This design was run with modified .lib files in place of the original ASAP7 PDK's. Gate delays, capacitances and power were changed (see the excerpt below), so these are not the results of the original ASAP7. The PDK's .lef, .gds and wire RC files are unchanged.

File: config.mk
export PLATFORM = asap7
export DESIGN_NAME = mem_arb_ctrl_flat
export DESIGN_NICKNAME = d
export VERILOG_FILES = /design/src/rtl/mem_arb_ctrl_if.sv /design/src/rtl/mem_arb_ctrl.sv /design/src/flat_wrapper.sv
export SDC_FILE = /design/constraint.sdc
export NUM_CORES = 1
export LEC_CHECK = 0
export ABC_AREA = 0
export BUFFER_PORTS_ARGS = -buffer_cell BUFx2_ASAP7_75t_R
export CORE_MARGIN = 3
export CORE_UTILIZATION = 35
export CORNER = TC
export DETAILED_ROUTE_END_ITERATION = 8
export GPL_TIMING_DRIVEN = 0
export RECOVER_POWER = 100
export SKIP_CTS_REPAIR_TIMING = 1
export SYNTH_ARGS = -nofsm -noshare
export SYNTH_HDL_FRONTEND = slang
export SYNTH_SLANG_ARGS = --single-unit
export TC_NLDM_LIB_FILES = /design/modified/asap7sc7p5t_AO_RVT_TT_nldm_211120.lib /design/modified/asap7sc7p5t_INVBUF_RVT_TT_nldm_220122.lib /design/modified/asap7sc7p5t_OA_RVT_TT_nldm_211120.lib /design/modified/asap7sc7p5t_SIMPLE_RVT_TT_nldm_211120.lib /design/modified/asap7sc7p5t_SEQ_RVT_TT_nldm_220123.lib
File: constraint.sdc
# times in ps, capacitances in fF
create_clock -name CLK -period 770 [get_ports CLK]
set_input_delay 115.5 -clock CLK [delete_from_list [all_inputs] [get_ports CLK]]
set_output_delay 115.5 -clock CLK [all_outputs]
set_load 1 [all_outputs]
File: src/rtl/mem_arb_ctrl_if.sv
// Cache/RAM bus bundle for the shared-RAM arbiter.
// The slave view belongs to the arbiter. The master view belongs to the
// surrounding caches and the RAM model.
interface mem_arb_ctrl_if #(
  parameter int unsigned WORD_W = 32
);
  // icache side
  logic              iREN;
  logic [WORD_W-1:0] iaddr;
  logic              iwait;
  logic [WORD_W-1:0] iload;

  // dcache side
  logic              dREN;
  logic              dWEN;
  logic [WORD_W-1:0] daddr;
  logic [WORD_W-1:0] dstore;
  logic              dwait;
  logic [WORD_W-1:0] dload;

  // RAM side
  logic              ramREN;
  logic              ramWEN;
  logic [WORD_W-1:0] ramaddr;
  logic [WORD_W-1:0] ramstore;
  logic [WORD_W-1:0] ramload;
  logic [1:0]        ramstate;

  // Sticky error flag
  logic              err;

  modport slave (
    input  iREN, iaddr, dREN, dWEN, daddr, dstore, ramload, ramstate,
    output iwait, iload, dwait, dload, ramREN, ramWEN, ramaddr, ramstore, err
  );

  modport master (
    output iREN, iaddr, dREN, dWEN, daddr, dstore, ramload, ramstate,
    input  iwait, iload, dwait, dload, ramREN, ramWEN, ramaddr, ramstore, err
  );
endinterface

File: src/rtl/mem_arb_ctrl.sv
// Responder for icache/dcache requests against one shared RAM port.
// The dcache has priority. After STARVE_MAX consecutive dcache grants made
// while iREN is pending, the icache is granted next. Each bus access either
// completes, times out, or is aborted by its requester. Every output is
// registered.
module mem_arb_ctrl #(
  parameter int unsigned WORD_W     = 32,
  parameter int unsigned STARVE_MAX = 4,
  parameter int unsigned TIMEOUT    = 64
) (
  input  logic          CLK,
  input  logic          RST,
  mem_arb_ctrl_if.slave bus
);

  localparam int unsigned StarveW = (STARVE_MAX < 1) ? 1 : $clog2(STARVE_MAX + 1);
  localparam int unsigned TmoW    = (TIMEOUT < 2) ? 1 : $clog2(TIMEOUT);

  localparam logic [StarveW-1:0] StarveLimit = StarveW'(STARVE_MAX);
  localparam logic [TmoW-1:0]    TmoLast     = TmoW'(TIMEOUT - 1);

  localparam logic [1:0] RamAccess = 2'd2;
  localparam logic [1:0] RamError  = 2'd3;

  // Marker words returned in place of real data
  localparam logic [WORD_W-1:0] LoadRamErr = WORD_W'(32'hBAD0_BAD0);
  localparam logic [WORD_W-1:0] LoadTmo    = WORD_W'(32'hBAD1_BAD1);

  localparam logic [2:0] StIdle  = 3'd0;
  localparam logic [2:0] StIbus  = 3'd1;
  localparam logic [2:0] StDbus  = 3'd2;
  localparam logic [2:0] StIdone = 3'd3;
  localparam logic [2:0] StDdone = 3'd4;

  logic [2:0]         state_q, state_d;
  logic [StarveW-1:0] starve_cnt_q, starve_cnt_d;
  logic [TmoW-1:0]    tmo_cnt_q, tmo_cnt_d;
  logic               iwait_q, iwait_d;
  logic               dwait_q, dwait_d;
  logic [WORD_W-1:0]  iload_q, iload_d;
  logic [WORD_W-1:0]  dload_q, dload_d;
  logic               ram_ren_q, ram_ren_d;
  logic               ram_wen_q, ram_wen_d;
  logic [WORD_W-1:0]  ram_addr_q, ram_addr_d;
  logic [WORD_W-1:0]  ram_store_q, ram_store_d;
  logic               err_q, err_d;

  logic d_pend;
  logic i_forced;
  logic ram_done;
  logic ram_fail;
  logic tmo_hit;

  assign d_pend   = bus.dREN | bus.dWEN;
  assign i_forced = bus.iREN && (starve_cnt_q == StarveLimit);
  assign ram_done = (bus.ramstate == RamAccess);
  assign ram_fail = (bus.ramstate == RamError);
  assign tmo_hit  = (tmo_cnt_q == TmoLast);

  // Next-state and registered-output computation for the arbiter FSM
  always_comb begin
    state_d      = state_q;
    starve_cnt_d = starve_cnt_q;
    tmo_cnt_d    = tmo_cnt_q;
    iwait_d      = 1'b1;
    dwait_d      = 1'b1;
    iload_d      = iload_q;
    dload_d      = dload_q;
    ram_ren_d    = ram_ren_q;
    ram_wen_d    = ram_wen_q;
    ram_addr_d   = ram_addr_q;
    ram_store_d  = ram_store_q;
    err_d        = err_q;

    case (state_q)
      StIdle: begin
        ram_ren_d = 1'b0;
        ram_wen_d = 1'b0;
        tmo_cnt_d = '0;
        if (d_pend && !i_forced) begin
          state_d     = StDbus;
          ram_addr_d  = bus.daddr;
          ram_store_d = bus.dstore;
          // A write wins when both dREN and dWEN are set
          ram_wen_d   = bus.dWEN;
          ram_ren_d   = bus.dREN & ~bus.dWEN;
          if (bus.iREN) begin
            if (starve_cnt_q != StarveLimit) begin
              starve_cnt_d = starve_cnt_q + StarveW'(1);
            end
          end else begin
            starve_cnt_d = '0;
          end
        end else if (bus.iREN) begin
          state_d      = StIbus;
          ram_addr_d   = bus.iaddr;
          ram_ren_d    = 1'b1;
          starve_cnt_d = '0;
        end
      end

      StIbus: begin
        if (!bus.iREN) begin
          // Abort beats a same-cycle ACCESS; no wait pulse
          state_d   = StIdle;
          ram_ren_d = 1'b0;
          ram_wen_d = 1'b0;
          tmo_cnt_d = '0;
        end else if (ram_done || ram_fail || tmo_hit) begin
          if (ram_done) begin
            iload_d = bus.ramload;
          end else if (ram_fail) begin
            iload_d = LoadRamErr;
            err_d   = 1'b1;
          end else begin
            iload_d = LoadTmo;
            err_d   = 1'b1;
          end
          state_d   = StIdone;
          iwait_d   = 1'b0;
          ram_ren_d = 1'b0;
          ram_wen_d = 1'b0;
          tmo_cnt_d = '0;
        end else begin
          tmo_cnt_d = tmo_cnt_q + TmoW'(1);
        end
      end

      StDbus: begin
        if (!d_pend) begin
          state_d   = StIdle;
          ram_ren_d = 1'b0;
          ram_wen_d = 1'b0;
          tmo_cnt_d = '0;
        end else if (ram_done || ram_fail || tmo_hit) begin
          // Writes never disturb dload, even when they fail
          if (!ram_wen_q) begin
            if (ram_done) begin
              dload_d = bus.ramload;
            end else if (ram_fail) begin
              dload_d = LoadRamErr;
            end else begin
              dload_d = LoadTmo;
            end
          end
          if (!ram_done) begin
            err_d = 1'b1;
          end
          state_d   = StDdone;
          dwait_d   = 1'b0;
          ram_ren_d = 1'b0;
          ram_wen_d = 1'b0;
          tmo_cnt_d = '0;
        end else begin
          tmo_cnt_d = tmo_cnt_q + TmoW'(1);
        end
      end

      StIdone, StDdone: begin
        state_d = StIdle;
      end

      default: begin
        state_d   = StIdle;
        ram_ren_d = 1'b0;
        ram_wen_d = 1'b0;
        tmo_cnt_d = '0;
      end
    endcase
  end

  // State and output registers with synchronous reset
  always_ff @(posedge CLK) begin
    if (RST) begin
      state_q      <= StIdle;
      starve_cnt_q <= '0;
      tmo_cnt_q    <= '0;
      iwait_q      <= 1'b1;
      dwait_q      <= 1'b1;
      iload_q      <= '0;
      dload_q      <= '0;
      ram_ren_q    <= 1'b0;
      ram_wen_q    <= 1'b0;
      ram_addr_q   <= '0;
      ram_store_q  <= '0;
      err_q        <= 1'b0;
    end else begin
      state_q      <= state_d;
      starve_cnt_q <= starve_cnt_d;
      tmo_cnt_q    <= tmo_cnt_d;
      iwait_q      <= iwait_d;
      dwait_q      <= dwait_d;
      iload_q      <= iload_d;
      dload_q      <= dload_d;
      ram_ren_q    <= ram_ren_d;
      ram_wen_q    <= ram_wen_d;
      ram_addr_q   <= ram_addr_d;
      ram_store_q  <= ram_store_d;
      err_q        <= err_d;
    end
  end

  assign bus.iwait    = iwait_q;
  assign bus.dwait    = dwait_q;
  assign bus.iload    = iload_q;
  assign bus.dload    = dload_q;
  assign bus.ramREN   = ram_ren_q;
  assign bus.ramWEN   = ram_wen_q;
  assign bus.ramaddr  = ram_addr_q;
  assign bus.ramstore = ram_store_q;
  assign bus.err      = err_q;

endmodule

File: src/flat_wrapper.sv
// flat-port wrapper written by rule: the top's interface ports become plain ports
module mem_arb_ctrl_flat 
#(
  parameter int unsigned WORD_W     = 32,
  parameter int unsigned STARVE_MAX = 4,
  parameter int unsigned TIMEOUT    = 64
)
  (CLK, RST, bus_iREN, bus_iaddr, bus_dREN, bus_dWEN, bus_daddr, bus_dstore, bus_ramload, bus_ramstate, bus_iwait, bus_iload, bus_dwait, bus_dload, bus_ramREN, bus_ramWEN, bus_ramaddr, bus_ramstore, bus_err);
  mem_arb_ctrl_if #(.WORD_W(WORD_W)) bus_i ();
  input  logic CLK;
  input  logic RST;
  input wire logic [$bits(bus_i.iREN)-1:0] bus_iREN;
  input wire logic [$bits(bus_i.iaddr)-1:0] bus_iaddr;
  input wire logic [$bits(bus_i.dREN)-1:0] bus_dREN;
  input wire logic [$bits(bus_i.dWEN)-1:0] bus_dWEN;
  input wire logic [$bits(bus_i.daddr)-1:0] bus_daddr;
  input wire logic [$bits(bus_i.dstore)-1:0] bus_dstore;
  input wire logic [$bits(bus_i.ramload)-1:0] bus_ramload;
  input wire logic [$bits(bus_i.ramstate)-1:0] bus_ramstate;
  output wire logic [$bits(bus_i.iwait)-1:0] bus_iwait;
  output wire logic [$bits(bus_i.iload)-1:0] bus_iload;
  output wire logic [$bits(bus_i.dwait)-1:0] bus_dwait;
  output wire logic [$bits(bus_i.dload)-1:0] bus_dload;
  output wire logic [$bits(bus_i.ramREN)-1:0] bus_ramREN;
  output wire logic [$bits(bus_i.ramWEN)-1:0] bus_ramWEN;
  output wire logic [$bits(bus_i.ramaddr)-1:0] bus_ramaddr;
  output wire logic [$bits(bus_i.ramstore)-1:0] bus_ramstore;
  output wire logic [$bits(bus_i.err)-1:0] bus_err;
  assign bus_i.iREN = bus_iREN;
  assign bus_i.iaddr = bus_iaddr;
  assign bus_i.dREN = bus_dREN;
  assign bus_i.dWEN = bus_dWEN;
  assign bus_i.daddr = bus_daddr;
  assign bus_i.dstore = bus_dstore;
  assign bus_i.ramload = bus_ramload;
  assign bus_i.ramstate = bus_ramstate;
  assign bus_iwait = bus_i.iwait;
  assign bus_iload = bus_i.iload;
  assign bus_dwait = bus_i.dwait;
  assign bus_dload = bus_i.dload;
  assign bus_ramREN = bus_i.ramREN;
  assign bus_ramWEN = bus_i.ramWEN;
  assign bus_ramaddr = bus_i.ramaddr;
  assign bus_ramstore = bus_i.ramstore;
  assign bus_err = bus_i.err;
  mem_arb_ctrl #(.WORD_W(WORD_W), .STARVE_MAX(STARVE_MAX), .TIMEOUT(TIMEOUT)) u_core (.CLK(CLK), .RST(RST), .bus(bus_i));
endmodule
File: asap7_excerpts/config.mk
# Excerpt of asap7/config.mk
# The design's config.mk overrides what is set with ?=.
export DONT_USE_CELLS          = *x1p*_ASAP7* *xp*_ASAP7*
export DONT_USE_CELLS          += SDF* ICG*
export MIN_ROUTING_LAYER       ?= M2
export MIN_CLK_ROUTING_LAYER   ?= M4
export MAX_ROUTING_LAYER       ?= M7
File: asap7_excerpts/tech.lef
# Excerpt of asap7/lef/asap7_tech_1x_201209.lef
LAYER M1
  TYPE ROUTING ;
  DIRECTION VERTICAL ;
  PITCH 0.036 ;
  WIDTH 0.018 ;
END M1
LAYER M2
  TYPE ROUTING ;
  DIRECTION HORIZONTAL ;
  WIDTH 0.018 ;
  PITCH 0.045 0.036 ;
END M2
LAYER M3
  TYPE ROUTING ;
  DIRECTION VERTICAL ;
  PITCH 0.036 ;
  WIDTH 0.018 ;
END M3
LAYER M4
  TYPE ROUTING ;
  DIRECTION HORIZONTAL ;
  PITCH 0.048 ;
  WIDTH 0.024 ;
END M4
LAYER M5
  TYPE ROUTING ;
  DIRECTION VERTICAL ;
  PITCH 0.048 ;
  WIDTH 0.024 ;
END M5
LAYER M6
  TYPE ROUTING ;
  DIRECTION HORIZONTAL ;
  PITCH 0.064 ;
  WIDTH 0.032 ;
END M6
LAYER M7
  TYPE ROUTING ;
  DIRECTION VERTICAL ;
  PITCH 0.064 ;
  WIDTH 0.032 ;
  TYPE ROUTING ;
  DIRECTION VERTICAL ;
END M7
# Excerpt of asap7/lef/asap7sc7p5t_28_R_1x_220121a.lef
SITE asap7sc7p5t
  CLASS CORE ;
  SIZE 0.054 BY 0.270 ;
END asap7sc7p5t
File: asap7_excerpts/setRC.tcl
# Excerpt of asap7/setRC.tcl
# kohm/um and fF/um, for estimates until the routed wires are extracted.
set_layer_rc -layer M2 -resistance 4.62311E-02 -capacitance 1.84542E-01
set_layer_rc -layer M3 -resistance 3.63251E-02 -capacitance 1.53955E-01
set_layer_rc -layer M4 -resistance 2.03083E-02 -capacitance 1.89434E-01
set_layer_rc -layer M5 -resistance 1.93005E-02 -capacitance 1.71593E-01
set_layer_rc -layer M6 -resistance 1.18619E-02 -capacitance 1.76146E-01
set_layer_rc -layer M7 -resistance 1.25311E-02 -capacitance 1.47030E-01
set_wire_rc -signal -resistance 3.23151E-02 -capacitance 1.73323E-01
set_wire_rc -clock -resistance 5.13971E-02 -capacitance 1.44549E-01
File: asap7_excerpts/modified/cells.lib
/* modified .lib (not the original values) */
/* An excerpt, not the whole library; the values are the modified ones that the flow read. Cells:
   for some kinds of gate, the type with the most total area after synthesis of the first run. It
   also covers part of the worst setup path after layout of the first run. Some of that path's arcs
   have their delay table, with only the index points near the path's slews and loads. The other
   tables are samples, cut to their first index points. Units and nominal conditions, the same in
   each file, are given once. Everything else is left out. */
/* /design/modified/asap7sc7p5t_AO_RVT_TT_nldm_211120.lib (modified) */
library (asap7sc7p5t_AO_RVT_TT_nldm_211120) {
  delay_model : table_lookup;
  capacitive_load_unit (1,ff);
  leakage_power_unit : "1pW";
  time_unit : "1ps";
  voltage_unit : "1V";
  nom_voltage : 0.7;
  lu_table_template (delay_template_7x7_x1) {
    variable_1 : input_net_transition;
    variable_2 : total_output_net_capacitance;
  }
  power_lut_template (power_template_7x7_x1) {
    variable_1 : input_transition_time;
    variable_2 : total_output_net_capacitance;
  }
  cell (AO21x1_ASAP7_75t_R) {
    area : 0.08748;
    leakage_power () {
      value : 196.559;
    }
    pin (Y) {
      direction : output;
      function : "(A1 * A2) + (B)";
      max_capacitance : 46.08;
      timing () {
        related_pin : "A2";
        timing_sense : positive_unate;
        timing_type : combinational;
        cell_fall (delay_template_7x7_x1) {
          index_1 ("40, 80, 160");
          index_2 ("0.72, 1.44");
          values ( \
            "42.4141, 47.1258", \
            "52.7019, 57.5721", \
            "66.9075, 72.1332" \
          );
        }
      }
      internal_power () {
        related_pin : "B";
        when : "(!A1 * !A2)";
        rise_power (power_template_7x7_x1) {
          index_1 ("5, 10, 20");
          index_2 ("0.72, 1.44, 2.88");
          values ( \
            "0.110168, 0.114587, 0.118205", \
            "0.105634, 0.109803, 0.113554", \
            "0.101191, 0.104705, 0.109438" \
          );
        }
      }
    }
    pin (A1) {
      direction : input;
      capacitance : 0.544905;
      rise_capacitance : 0.544905;
      fall_capacitance : 0.536529;
    }
    pin (A2) {
      direction : input;
      capacitance : 0.55862;
      rise_capacitance : 0.55862;
      fall_capacitance : 0.558218;
    }
    pin (B) {
      direction : input;
      capacitance : 0.559322;
      rise_capacitance : 0.55322;
      fall_capacitance : 0.559322;
    }
  }
}
/* /design/modified/asap7sc7p5t_INVBUF_RVT_TT_nldm_220122.lib (modified) */
library (asap7sc7p5t_INVBUF_RVT_TT_nldm_211120) {
  lu_table_template (delay_template_7x7_x1) {
    variable_1 : input_net_transition;
    variable_2 : total_output_net_capacitance;
  }
  cell (BUFx2_ASAP7_75t_R) {
    area : 0.0729;
    leakage_power () {
      value : 195.089;
    }
    pin (Y) {
      direction : output;
      function : "A";
      max_capacitance : 92.16;
      timing () {
        related_pin : "A";
        timing_sense : positive_unate;
        timing_type : combinational;
        cell_fall (delay_template_7x7_x1) {
          index_1 ("80, 160");
          index_2 ("5.76, 11.52");
          values ( \
            "84.1764, 101.366", \
            "107.036, 124.66" \
          );
        }
      }
    }
    pin (A) {
      direction : input;
      capacitance : 0.609078;
      rise_capacitance : 0.609078;
      fall_capacitance : 0.609022;
    }
  }
  cell (INVx1_ASAP7_75t_R) {
    area : 0.04374;
    leakage_power () {
      value : 102.318;
    }
    pin (Y) {
      direction : output;
      function : "!A";
      max_capacitance : 46.08;
      timing () {
        related_pin : "A";
        timing_sense : negative_unate;
        timing_type : combinational;
        cell_rise (delay_template_7x7_x1) {
          index_1 ("5, 10, 20");
          index_2 ("0.72, 1.44");
          values ( \
            "11.2587, 16.0412", \
            "14.18, 18.9339", \
            "18.8969, 24.8878" \
          );
        }
      }
    }
    pin (A) {
      direction : input;
      capacitance : 0.706718;
      rise_capacitance : 0.706718;
      fall_capacitance : 0.706398;
    }
  }
}
/* /design/modified/asap7sc7p5t_OA_RVT_TT_nldm_211120.lib (modified) */
library (asap7sc7p5t_OA_RVT_TT_nldm_211120) {
  lu_table_template (delay_template_7x7_x1) {
    variable_1 : input_net_transition;
    variable_2 : total_output_net_capacitance;
  }
  power_lut_template (power_template_7x7_x1) {
    variable_1 : input_transition_time;
    variable_2 : total_output_net_capacitance;
  }
  cell (OA211x2_ASAP7_75t_R) {
    area : 0.11664;
    leakage_power () {
      value : 394.531;
    }
    pin (Y) {
      direction : output;
      function : "(A1 * B * C) + (A2 * B * C)";
      max_capacitance : 92.16;
      internal_power () {
        related_pin : "C";
        when : "(!A1 * A2 * B)";
        rise_power (power_template_7x7_x1) {
          index_1 ("5, 10");
          index_2 ("1.44, 2.88, 5.76");
          values ( \
            "0.127716, 0.131911, 0.137271", \
            "0.126378, 0.130668, 0.136396" \
          );
        }
      }
    }
    pin (A1) {
      direction : input;
      capacitance : 0.522258;
      rise_capacitance : 0.516942;
      fall_capacitance : 0.522258;
    }
    pin (A2) {
      direction : input;
      capacitance : 0.553092;
      rise_capacitance : 0.552817;
      fall_capacitance : 0.553092;
    }
    pin (B) {
      direction : input;
      capacitance : 0.421379;
      rise_capacitance : 0.421379;
      fall_capacitance : 0.414677;
    }
    pin (C) {
      direction : input;
      capacitance : 0.432766;
      rise_capacitance : 0.432766;
      fall_capacitance : 0.423566;
    }
  }
  cell (OAI21x1_ASAP7_75t_R) {
    area : 0.11664;
    pin (Y) {
      direction : output;
      function : "(!A1 * !A2) + (!B)";
      max_capacitance : 46.08;
      timing () {
        related_pin : "A1";
        timing_sense : negative_unate;
        timing_type : combinational;
        cell_rise (delay_template_7x7_x1) {
          index_1 ("40, 80, 160");
          index_2 ("1.44, 2.88");
          values ( \
            "39.2275, 50.5876", \
            "51.5958, 66.7255", \
            "68.5183, 88.6743" \
          );
        }
      }
    }
    pin (A1) {
      direction : input;
      capacitance : 1.19027;
      rise_capacitance : 1.19027;
      fall_capacitance : 1.17384;
    }
    pin (A2) {
      direction : input;
      capacitance : 1.01917;
      rise_capacitance : 1.01917;
      fall_capacitance : 1.01909;
    }
    pin (B) {
      direction : input;
      capacitance : 1.33824;
      rise_capacitance : 1.33595;
      fall_capacitance : 1.33824;
    }
  }
}
/* /design/modified/asap7sc7p5t_SIMPLE_RVT_TT_nldm_211120.lib (modified) */
library (asap7sc7p5t_SIMPLE_RVT_TT_nldm_211120) {
  lu_table_template (delay_template_7x7_x1) {
    variable_1 : input_net_transition;
    variable_2 : total_output_net_capacitance;
  }
  cell (AND2x2_ASAP7_75t_R) {
    area : 0.08748;
    leakage_power () {
      value : 350.499;
    }
    pin (Y) {
      direction : output;
      function : "(A * B)";
      max_capacitance : 92.16;
      timing () {
        related_pin : "A";
        timing_sense : positive_unate;
        timing_type : combinational;
        cell_rise (delay_template_7x7_x1) {
          index_1 ("5, 10");
          index_2 ("1.44, 2.88, 5.76");
          values ( \
            "27.274, 32.3033, 41.0413", \
            "28.9741, 33.9883, 42.7599" \
          );
        }
      }
    }
    pin (A) {
      direction : input;
      capacitance : 0.492993;
      rise_capacitance : 0.492993;
      fall_capacitance : 0.479505;
    }
    pin (B) {
      direction : input;
      capacitance : 0.536848;
      rise_capacitance : 0.536546;
      fall_capacitance : 0.536848;
    }
  }
  cell (NAND2x1_ASAP7_75t_R) {
    area : 0.08748;
    leakage_power () {
      value : 223.527;
    }
    pin (Y) {
      direction : output;
      function : "(!A) + (!B)";
      max_capacitance : 46.08;
      timing () {
        related_pin : "A";
        timing_sense : negative_unate;
        timing_type : combinational;
        cell_fall (delay_template_7x7_x1) {
          index_1 ("40, 80");
          index_2 ("2.88, 5.76");
          values ( \
            "33.1209, 47.2432", \
            "41.8344, 58.7961" \
          );
        }
      }
    }
    pin (A) {
      direction : input;
      capacitance : 1.01989;
      rise_capacitance : 1.01989;
      fall_capacitance : 0.98259;
    }
    pin (B) {
      direction : input;
      capacitance : 1.02004;
      rise_capacitance : 1.01851;
      fall_capacitance : 1.02004;
    }
  }
  cell (NOR2x1_ASAP7_75t_R) {
    area : 0.08748;
    leakage_power () {
      value : 114.067;
    }
    pin (Y) {
      direction : output;
      function : "(!A * !B)";
      max_capacitance : 46.08;
      timing () {
        related_pin : "A";
        timing_sense : negative_unate;
        timing_type : combinational;
        cell_rise (delay_template_7x7_x1) {
          index_1 ("5, 10, 20");
          index_2 ("0.72, 1.44, 2.88");
          values ( \
            "10.6356, 13.8507, 20.1845", \
            "12.3586, 15.5991, 21.9659", \
            "15.0944, 18.7002, 25.1011" \
          );
        }
      }
    }
    pin (A) {
      direction : input;
      capacitance : 1.07146;
      rise_capacitance : 1.03121;
      fall_capacitance : 1.07146;
    }
    pin (B) {
      direction : input;
      capacitance : 1.08838;
      rise_capacitance : 1.08838;
      fall_capacitance : 1.08574;
    }
  }
  cell (OR3x1_ASAP7_75t_R) {
    area : 0.08748;
    leakage_power () {
      value : 246.966;
    }
    pin (Y) {
      direction : output;
      function : "(A) + (B) + (C)";
      max_capacitance : 46.08;
      timing () {
        related_pin : "A";
        timing_sense : positive_unate;
        timing_type : combinational;
        cell_fall (delay_template_7x7_x1) {
          index_1 ("80, 160");
          index_2 ("1.44, 2.88, 5.76");
          values ( \
            "73.871, 83.5213, 100.266", \
            "92.7107, 102.655, 119.079" \
          );
        }
      }
    }
    pin (A) {
      direction : input;
      capacitance : 0.621084;
      rise_capacitance : 0.621084;
      fall_capacitance : 0.618883;
    }
    pin (B) {
      direction : input;
      capacitance : 0.580715;
      rise_capacitance : 0.56883;
      fall_capacitance : 0.580715;
    }
    pin (C) {
      direction : input;
      capacitance : 0.581015;
      rise_capacitance : 0.568022;
      fall_capacitance : 0.581015;
    }
  }
  cell (XNOR2x2_ASAP7_75t_R) {
    area : 0.16038;
    leakage_power () {
      value : 487.266;
    }
    pin (Y) {
      direction : output;
      function : "(A * B) + (!A * !B)";
      max_capacitance : 92.16;
      timing () {
        related_pin : "A";
        timing_sense : positive_unate;
        timing_type : combinational;
        when : "B";
        cell_rise (delay_template_7x7_x1) {
          index_1 ("5, 10");
          index_2 ("1.44, 2.88");
          values ( \
            "30.6114, 35.7775", \
            "32.2254, 37.3909" \
          );
        }
      }
    }
    pin (A) {
      direction : input;
      capacitance : 1.03101;
      rise_capacitance : 1.0265;
      fall_capacitance : 1.03101;
    }
    pin (B) {
      direction : input;
      capacitance : 0.996769;
      rise_capacitance : 0.996769;
      fall_capacitance : 0.885916;
    }
  }
}
/* /design/modified/asap7sc7p5t_SEQ_RVT_TT_nldm_220123.lib (modified) */
library (asap7sc7p5t_SEQ_RVT_TT_nldm_220123) {
  lu_table_template (delay_template_7x7) {
    variable_1 : input_net_transition;
    variable_2 : total_output_net_capacitance;
  }
  power_lut_template (passive_power_template_7x1) {
    variable_1 : input_transition_time;
  }
  cell (DFFHQNx1_ASAP7_75t_R) {
    area : 0.2916;
    leakage_power () {
      value : 287.171;
    }
    pin (QN) {
      direction : output;
      function : "IQN";
      max_capacitance : 46.08;
      timing () {
        related_pin : "CLK";
        timing_sense : non_unate;
        timing_type : rising_edge;
        cell_fall (delay_template_7x7) {
          index_1 ("20, 40");
          index_2 ("1.44, 2.88, 5.76");
          values ( \
            "92.3614, 106.164, 126.798", \
            "101.706, 115.506, 136.143" \
          );
        }
      }
    }
    pin (CLK) {
      direction : input;
      capacitance : 0.450999;
      rise_capacitance : 0.450744;
      fall_capacitance : 0.450999;
      internal_power () {
        when : "(!D * !QN)";
        fall_power (passive_power_template_7x1) {
          index_1 ("5, 10, 20");
          values ( \
            "0.636959, 0.63315, 0.626602" \
          );
        }
      }
    }
    pin (D) {
      direction : input;
      capacitance : 0.530881;
      rise_capacitance : 0.530881;
      fall_capacitance : 0.527921;
    }
    ff (IQN,IQNN) {
      clocked_on : "CLK";
      next_state : "!D";
    }
  }
}
(results with the modified .lib)
* Cells and area after synthesis of the first run, for the excerpt's cell types
** Instances and area
- DFFHQNx1 :: count 145, area 42.282 um2
- AO21x1 :: count 132, area 11.547 um2
- OA211x2 :: count 99, area 11.547 um2
- INVx1 :: count 151, area 6.605 um2
- NAND2x1 :: count 38, area 3.324 um2
- BUFx2 :: count 45, area 3.280 um2
- AND2x2 :: count 36, area 3.149 um2
- OR3x1 :: count 20, area 1.750 um2
- OAI21x1 :: count 6, area 0.700 um2
- NOR2x1 :: count 3, area 0.262 um2
- XNOR2x2 :: count 1, area 0.160 um2
- types not in the excerpt (22) :: count 106, area 11.591 um2
- total :: count 782, area 96.199 um2

* Slew, load and delay along the final worst setup path of the first run
Extracted parasitics: loads include the wires, and delays are computed at the effective capacitance, not at the whole load.
** Launch
- Path type :: reg2reg
- Launch clock arrival :: 166.2 ps
** Arc by arc
- DFFHQNx1 :: pins CLK->QN, edges rise->fall, input wire delay 0.0 ps, slew at the input 29.5 ps, output load 5.45 fF, cell delay 128.8 ps
- OR3x1 :: pins A->Y, edges fall->fall, input wire delay 0.4 ps, slew at the input 87.7 ps, output load 3.95 fF, cell delay 91.3 ps
- OAI21x1 :: pins A1->Y, edges fall->rise, input wire delay 0.5 ps, slew at the input 56.8 ps, output load 1.72 fF, cell delay 46.9 ps
- BUFx2 :: pins A->Y, edges rise->rise, input wire delay 0.1 ps, slew at the input 54.4 ps, output load 8.95 fF, cell delay 80.2 ps
- NAND2x1 :: pins A->Y, edges rise->fall, input wire delay 1.1 ps, slew at the input 79.0 ps, output load 5.52 fF, cell delay 56.7 ps
- BUFx2 :: pins A->Y, edges fall->fall, input wire delay 0.2 ps, slew at the input 82.3 ps, output load 8.66 fF, cell delay 92.8 ps
- AO21x1 :: pins A2->Y, edges fall->fall, input wire delay 0.3 ps, slew at the input 64.6 ps, output load 1.07 fF, cell delay 51.0 ps
- AOI21x1 :: pins A2->Y, edges fall->rise, input wire delay 0.1 ps, slew at the input 20.2 ps, output load 0.59 fF, cell delay 20.3 ps
** End of the path
- Arrival :: 737.0 ps
- Required time :: 909.5 ps
- Setup slack :: 172.5 ps

(results with the modified .lib)
==> results_dict.tcl, run 1 <==
set metrics [dict create \
    outcome "completed" \
    busiest_layer "M2" \
    power_uw 720.1 \
    synth_nets 917 \
    routabilityCongestion 0.5392 \
    yosysWarnings 1 \
    cts_buffer_depth 2 \
    cts_buffers 17 \
    cp_slowest_stage_delay_ps 129 \
    worstSetupPathType "flop to flop" \
    skew_ps 9.585 \
    rows 60 \
    wl_m2_um 1206 \
    setup_tns_ps 0 \
    hpwl_um 2631 \
    layout-drive-gt1-share 0.5217 \
    die_w_um 22.58 \
    drt_first_pass_iters 4 \
    cts_root_buf "BUFx4" \
    worstSetupStartpointType "flop" \
    use_m2 0.1527 \
    r2r-start "u_core.tmo_cnt_q[0]" \
    finalSetupViolCount 0 \
    max_cap_viol_count 0 \
    final_common_cell "BUFx2" \
    min-delay-start "bus_ramload[1]" \
    cp_top_family "buffers and inverters" \
    vdd_ir_drop_max_mv 2.811 \
    ant_nets 0 \
    power_density_nw_per_um2 5614 \
    cts_tree "done" \
    synthToLayoutAreaGrowth_pct 33.34 \
    synth_comb_area_leader "compound AO/OA/AOI/OAI gates" \
    m3_length_um 1284 \
    cpMostUsedCell "BUFx2" \
    maxSlewHeadroom 0.6379 \
    wl_um 3299 \
    report.final.slew_viol_count 0 \
    layout_common_cells "371 x BUFx2, 151 x INVx1, 145 x DFFHQNx1" \
    wire_per_inst_um 2.646 \
    worstHoldPathCells 3 \
    min_period_ps 597.5 \
    gr-usage-all-layers 0.07481 \
    io_pins 268 \
    cp_max_fo 10 \
    vias_per_cell 6.639 \
    critical_path.cell_chain "OR3x1 -> OAI21x1 -> BUFx2 -> NAND2x1 -> BUFx2 -> AO21x1 -> AOI21x1" \
    seqCellArea_um2 42.28 \
    critPathSlowestCell "DFFHQNx1" \
    route.m4.wl_um 528 \
    path_buf_inv 2 \
    fin_hold_ws_ps 9.454 \
    synth_ff_type "DFFHQNx1" \
    hold_viol_final 0 \
    tightest_slew_ps 115.9 \
    synth_cell_types 33 \
    r2r_end "u_core.bus.err" \
    drt_iter0_markers 134 \
    grt_max_degree 17 \
    antenna_cells 0 \
    ys_seq_elements 145 \
    m3_usage 0.1221 \
    gr-usage-m4 0.05898 \
    p_leak_nw 197.9 \
    gr-total-overflow 0 \
    async_flop_share 0 \
    die-area_um2 509.8 \
    final_nets 1249 \
    seq_area_frac_synth 0.4395 \
    post-route-period-util 0.7759 \
    hp-class "input pin to flop" \
    htree_levels 4 \
    syn_area_per_cell_um2 0.1230 \
    core_um2 267.7 \
    synth_compound_area_frac 0.3066 \
    start_util 0.3594 \
    synth_xor_area_frac 0.003334 \
    fp.dieH_um 22.58 \
    final_util 0.4792 \
    port_buffers 267 \
    worstPathArrival_ps 737 \
    cp-end-kind "flop" \
    cts_sinks 145 \
    fmax_mhz 1674 \
    multiInputGateArea_um2 42.01 \
    grt_pass1_vias 7230 \
    synthCells 782 \
    synthAdderAreaFrac 0 \
    drc_errors 0 \
    insertion_delay_ps 168 \
    netlist_area_um2 96.20 \
    hold_end "u_core.bus.iload[1]" \
    yosys.area_share.simple 0.1287 \
    rsz0062_at_grt "no" \
    via_count 8279 \
    nFillCells 1418 \
    cts.clk_slew.worst_paths_ps 31 \
    grt_pass1_wl_um 4609 \
    critical_path_required_ps 910 \
    ff2ff_setup_slack_ps 173 \
    r2r_cells 7 \
]
-- tightest hold or removal path: cells and delay by family --
kind / cells / cell delay [ps]
compound gates: 1 / 35
buf+inv: 1 / 29
simple gates: 1 / 27
-- registers in the layout, indices dropped and copies added, names as in the netlist --
name / count
u_core.starve_cnt_q: 3
u_core.bus.dload: 32
u_core.bus.iload: 32
u_core.bus.ramstore: 32
u_core.bus.dwait: 1
u_core.bus.ramWEN: 1
u_core.bus.err: 1
u_core.bus.ramaddr: 32
u_core.bus.ramREN: 1
u_core.state_q: 3
u_core.tmo_cnt_q: 6
u_core.bus.iwait: 1
-- power breakdown --
group          internal [mW]  switching, mW
logic                 0.0853          0.101
registers              0.301         0.0158
clock network          0.115          0.102
-- worst max-delay path by stage --
stage                             start                       to  slack [ps]  cells after the start
detailed placement             bus_dWEN  u_core.bus.ramstore[17]         226                      7
finish              u_core.tmo_cnt_q[0]           u_core.bus.err         173                      7
global route        u_core.tmo_cnt_q[0]           u_core.bus.err         150                      7
global placement               bus_dWEN  u_core.bus.ramstore[17]         220                      7
floorplan           u_core.tmo_cnt_q[0]     u_core.bus.dload[19]         289                      6
CTS                 u_core.tmo_cnt_q[0]      u_core.bus.dload[3]         247                      6
-- logic make-up after synthesis --
logic type,count (synthesis)
xor+xnor,2
buf+inv,212
simple gates,137
flops,145
compound gates,286
-- Yosys cell counts, drive strengths merged (6+ instances only) --
cell	number	share of area
OR2	7	0.0064
OA21	29	0.031
INV	151	0.069
DFFHQN	145	0.44
NAND2	40	0.038
OR3	21	0.019
AO21	132	0.12
BUF	61	0.053
OAI21	6	0.0073
AND2	37	0.034
OA211	99	0.12
AND3	23	0.022
AOI21	11	0.013
-- final cells by class --
cell class | instances | area share
Tap cell | 120 | 0.02728
Clock buffer | 23 | 0.04262
Buffer | 61 | 0.03501
Timing Repair Buffer | 313 | 0.1779
Multi-Input combinational cell | 425 | 0.3275
Clock inverter | 9 | 0.008638
Sequential cell | 145 | 0.3296
Inverter | 151 | 0.05149
-- metrics by stage --
step                      worst slack [ps]  instances  instance area [um2]
after floorplan                      288.8        782                96.20
after global placement               220.3       1169                119.2
after detailed placement             225.8       1169                119.2
after CTS                            246.6       1201                125.7
after global routing                 150.4       1247                128.3
final                                172.5       1247                128.3
-- layer usage --
layer | vias up | share of wire
M7 | - | 0
M6 | 0 | 0
M1 | 3268 | -
M4 | 149 | 0.16
M2 | 4229 | 0.37
M3 | 633 | 0.39
M5 | 0 | 0.085
Note: power is estimated with default switching activity, not from simulation.
==> run 2: changes to the inputs <==
clock period = 555 ps   (was 770 ps; I/O delays follow)
(results with the modified .lib)
==> run 2 against run 1 <==
Clock skew grew 0.15 ps. Global-route usage is the same. Design area grew 5.0%. Sequential share of layout area shrank 1.6 points. Non-clock buffer count grew 81. Flip-flop and latch count is the same. Count of clock-buffer cells in the layout is the same. Critical path type unchanged. Highest routed layer unchanged.
==> results_dict.tcl, run 2 (synthesis gave the netlist of run 1 again) <==
set metrics [dict create \
    final_nets 1330 \
    worstSetupStartpointType "flop" \
    vdd_ir_drop_max_mv 3.581 \
    critical_path.cell_chain "INVx1 -> OA31x2 -> BUFx2 -> BUFx2 -> AO21x1 -> OA211x2" \
    report.final.slew_viol_count 0 \
    vias_per_cell 6.465 \
    gr-total-overflow 0 \
    wire_per_inst_um 2.543 \
    gr-usage-all-layers 0.07481 \
    grt_pass1_vias 7230 \
    core_um2 267.7 \
    start_util 0.3594 \
    critical_path_required_ps 697 \
    drc_errors 0 \
    rows 60 \
    hpwl_um 2631 \
    antenna_cells 0 \
    port_buffers 267 \
    swShare 0.3056 \
    outcome "completed" \
    switchingPower_uw 308.5 \
    p_leak_nw 208.0 \
    cts_root_buf "BUFx4" \
    setup_slack_ps 27.92 \
    cp_slowest_stage_delay_ps 113 \
    drt_first_pass_iters 4 \
    worstSetupPathType "flop to flop" \
    post-route-period-util 0.9497 \
    grt_max_degree 17 \
    cp-end-kind "flop" \
    htree_levels 4 \
    fmax_mhz 1897 \
    power_density_nw_per_um2 7496 \
    multiInputGateArea_um2 42.19 \
    critPathSlowestCell "DFFHQNx1" \
    wl_um 3377 \
    setup_tns_ps 0 \
    finalSetupViolCount 0 \
    dp_slack_ps 36.43 \
    fp.dieH_um 22.58 \
    seqCellArea_um2 42.28 \
    ant_nets 0 \
    routabilityCongestion 0.5392 \
    fin_hold_ws_ps 7.072 \
    cpMostUsedCell "BUFx2" \
    via_count 8585 \
    layout-drive-gt1-share 0.5563 \
    p_int_uw 700.7 \
    max_cap_viol_count 0 \
    min_period_ps 527.1 \
    cts_buffers 17 \
    hold_viol_final 0 \
    cts_buffer_depth 2 \
    die-area_um2 509.8 \
    layout_common_cells "447 x BUFx2, 151 x INVx1, 145 x DFFHQNx1" \
    path_buf_inv 3 \
    cp_max_fo 10 \
    clockPowerShare 0.299 \
    nFillCells 1396 \
    seqPwrFrac 0.435 \
    synthToLayoutAreaGrowth_pct 40.00 \
    insertion_delay_ps 168 \
    maxSlewHeadroom 0.6360 \
    p_comb_frac 0.266 \
    drt_iter0_markers 131 \
    final_common_cell "BUFx2" \
    cp_top_family "buffers and inverters" \
    cts.clk_slew.worst_paths_ps 32 \
    hp-class "input pin to flop" \
    die_w_um 22.58 \
    grt_pass1_wl_um 4609 \
    rsz0062_at_grt "no" \
    skew_ps 9.739 \
    worstPathArrival_ps 669 \
    cts_tree "done" \
    io_pins 268 \
    tightest_slew_ps 116.5 \
    cts_sinks 145 \
]
## run 2: changes by cell type in the layout (fill, tap and decap cells not counted), sizes merged
cell	previous run	this run
BUF	397	478
## run 2: layer usage
layer,up-vias,global-route usage,part of all wire,wire length (um)
M1,3430,-,-,-
M2,4409,0.1527,0.37,1258
M3,604,0.1221,0.40,1346
M4,142,0.05898,0.15,504
M5,0,0.03981,0.079,267
M6,0,0,0,0
M7,-,0,0,0
## run 2: through the flow
stage	total power [mW]	instances	utilization	instance area, um2
after floorplan	0.6322	782	-	96.20
final	1.009	1328	0.5031	134.7
after global routing	1.045	1328	0.5031	134.7
after CTS	1.006	1201	0.4697	125.7
after detailed placement	0.7142	1169	0.4452	119.2
after global placement	0.7136	1169	0.4452	119.2
## run 2: power by group through the flow
stage	sequential [mW]	clock (mW)	combinational [mW]
3_5_place_dp	0.456	0	0.259
4_1_cts	0.440	0.306	0.260
2_1_floorplan	0.454	0	0.178
6_report	0.440	0.302	0.268
5_1_grt	0.442	0.317	0.287
3_3_place_gp	0.455	0	0.258
## run 2: final cells by class
cell class	instances	area share
inverter	151	0.04904
multi-input combinational	425	0.3133
sequential	145	0.3140
timing repair buffer	394	0.2133
buffer	61	0.03562
clock inverter	9	0.008228
clock buffer	23	0.04060
tap	120	0.02598
## run 2: worst paths after layout
kind,startpoint,end,slack [ps],depth (start not counted)
max reg2reg,u_core.starve_cnt_q[0],u_core.bus.ramstore[18],28,6
min reg2reg,u_core.tmo_cnt_q[5],u_core.tmo_cnt_q[5],90,1
min,bus_ramload[10],u_core.bus.iload[10],7,4
max,u_core.starve_cnt_q[0],u_core.bus.ramstore[18],28,6
## run 2: worst reg2reg max path, delay by kind of cell (launching register included)
family          cells  stage delay (ps)
compound gates      3              170
buf+inv             3              218
flops               1              113
==> run 3: changes to the inputs <==
CELL_PAD_IN_SITES_DETAIL_PLACEMENT = 1   (was not set)
CELL_PAD_IN_SITES_GLOBAL_PLACEMENT = 1   (was not set)
PLACE_DENSITY_LB_ADDON = 0.1   (was not set)
(results with the modified .lib)
==> run 3 against run 2 <==
Clock skew hardly changed. Global-route usage hardly changed. Routed wire length is 1.7% higher. Sequential power hardly changed. Worst setup slack better by 0.21 ps. Final cell count is 0.60% lower. Critical endpoint is now u_core.bus.dload[1]. Largest power group unchanged. Highest routed layer unchanged.
==> results_dict.tcl, run 3 (synthesis gave the netlist of run 1 again) <==
set metrics [dict create \
    vias_per_cell 6.414 \
    critical_path_required_ps 695 \
    drt_first_pass_iters 4 \
    switchingPower_uw 295.1 \
    core_um2 267.7 \
    cts_root_buf "BUFx4" \
    final_nets 1324 \
    skew_ps 9.767 \
    cp_slowest_stage_delay_ps 130 \
    p_comb_frac 0.278 \
    worstSetupPathType "flop to flop" \
    layout-drive-gt1-share 0.5533 \
    clockPowerShare 0.264 \
    cp-end-kind "flop" \
    max_cap_viol_count 0 \
    port_buffers 267 \
    r2r_end "u_core.bus.dload[1]" \
    grt_pass1_vias 7612 \
    hp-class "input pin to flop" \
    insertion_delay_ps 165 \
    cts_buffers 17 \
    synthToLayoutAreaGrowth_pct 38.01 \
    drc_errors 0 \
    r2r_cells 6 \
    report.final.slew_viol_count 0 \
    layout_common_cells "442 x BUFx2, 151 x INVx1, 145 x DFFHQNx1" \
    cp_max_fo 10 \
    io_pins 268 \
    critical_path.cell_chain "OR3x2 -> OAI21x1 -> BUFx6f -> AND2x4 -> BUFx3 -> OA211x2" \
    via_count 8467 \
    p_leak_nw 204.3 \
    gr-usage-all-layers 0.07531 \
    rows 60 \
    cts_buffer_depth 2 \
    cts.clk_slew.worst_paths_ps 30 \
    outcome "completed" \
    vdd_ir_drop_max_mv 4.107 \
    grt_pass1_wl_um 4662 \
    grt_max_degree 17 \
    nFillCells 1990 \
    cts_sinks 145 \
    finalSetupViolCount 0 \
    p_int_uw 666.4 \
    min_period_ps 526.9 \
    critPathCapture "u_core.bus.dload[1]" \
    fin_hold_ws_ps 8.636 \
    final_common_cell "BUFx2" \
    hpwl_um 2688 \
    fmax_mhz 1898 \
    ant_nets 0 \
    drt_iter0_markers 115 \
    routabilityCongestion 0.5241 \
    worstPathArrival_ps 666 \
    r2r-start "u_core.tmo_cnt_q[0]" \
    finalInstanceArea_um2 132.8 \
    power_density_nw_per_um2 7243 \
    dpl_cell_area_um2 119.2 \
    worstSetupStartpointType "flop" \
    die_w_um 22.58 \
    die-area_um2 509.8 \
    post-route-period-util 0.9493 \
    wire_per_inst_um 2.603 \
    htree_levels 4 \
    ff2ff_setup_slack_ps 28 \
    start_util 0.3594 \
    fp.dieH_um 22.58 \
    maxSlewHeadroom 0.6457 \
    setup_tns_ps 0 \
    wl_um 3436 \
    cts_tree "done" \
    antenna_cells 0 \
    swShare 0.3069 \
    cp_top_family "simple AND/OR/NAND/NOR gates" \
    seqPwrFrac 0.457 \
    gr-total-overflow 0 \
    hold_viol_final 0 \
    cp_num_cells 6 \
    crit_start "u_core.tmo_cnt_q[0]" \
    path_buf_inv 2 \
    critPathSlowestCell "DFFHQNx1" \
    tightest_slew_ps 113.4 \
    rsz0062_at_grt "no" \
]
==> run 3: area by class of cell <==
class	instances	area, um2	share of cell area
well taps	120	3.499	0.02636
repair buffers	388	28.29	0.2130
inverters	151	6.605	0.04975
flip-flops and latches	145	42.28	0.3185
clock buffers	20	4.316	0.03251
plain buffers	61	4.797	0.03613
multi-input cells	425	42.19	0.3178
clock inverters	10	0.7873	0.005930
==> run 3: worst min path at each step <==
stage                    startpoint                 endpoint  slack (ps)  cells after the start
2_1_floorplan   u_core.tmo_cnt_q[5]      u_core.tmo_cnt_q[5]          88                      1
3_3_place_gp    u_core.tmo_cnt_q[5]      u_core.tmo_cnt_q[5]          90                      1
3_5_place_dp   u_core.bus.dload[16]     u_core.bus.dload[16]          93                      1
4_1_cts               bus_dstore[0]   u_core.bus.ramstore[0]         -38                      2
5_1_grt              bus_dstore[19]  u_core.bus.ramstore[19]      -0.003                      3
6_report             bus_ramload[8]      u_core.bus.iload[8]           9                      4
==> run 3: worst register-to-register path, stage by stage, from the launching register on <==
cell	delay [ps]
DFFHQNx1	130
OR3x2	97
OAI21x1	50
BUFx6f	59
AND2x4	44
BUFx3	61
OA211x2	61
==> run 3: power by group through the flow <==
stage / Combinational (mW) / Sequential [mW] / Clock [mW]
after detailed placement: 0.260 / 0.456 / 0
after global placement: 0.259 / 0.455 / 0
after floorplan: 0.178 / 0.454 / 0
after global routing: 0.287 / 0.442 / 0.268
final: 0.268 / 0.440 / 0.254
after CTS: 0.261 / 0.440 / 0.259
==> run 3: stage by stage <==
step                worst slack, ps  std cells  total power, mW    util
finish                        28.13       1320           0.9617  0.4960
global route                  8.012       1320           0.9977  0.4960
CTS                           29.87       1199           0.9602  0.4642
detailed placement            34.81       1169           0.7157  0.4452
global placement              34.89       1169           0.7147  0.4452
floorplan                     73.83        782           0.6322       -
==> run 3: routing by layer <==
layer  track usage  routed length (um)  up-vias
M1               -                   -     3416
M2          0.1476                1276     4426
M3          0.1348                1492      460
M4         0.05336                 413      165
M5         0.03746                 253        0
M6               0                   0        0
M7               0                   0        -
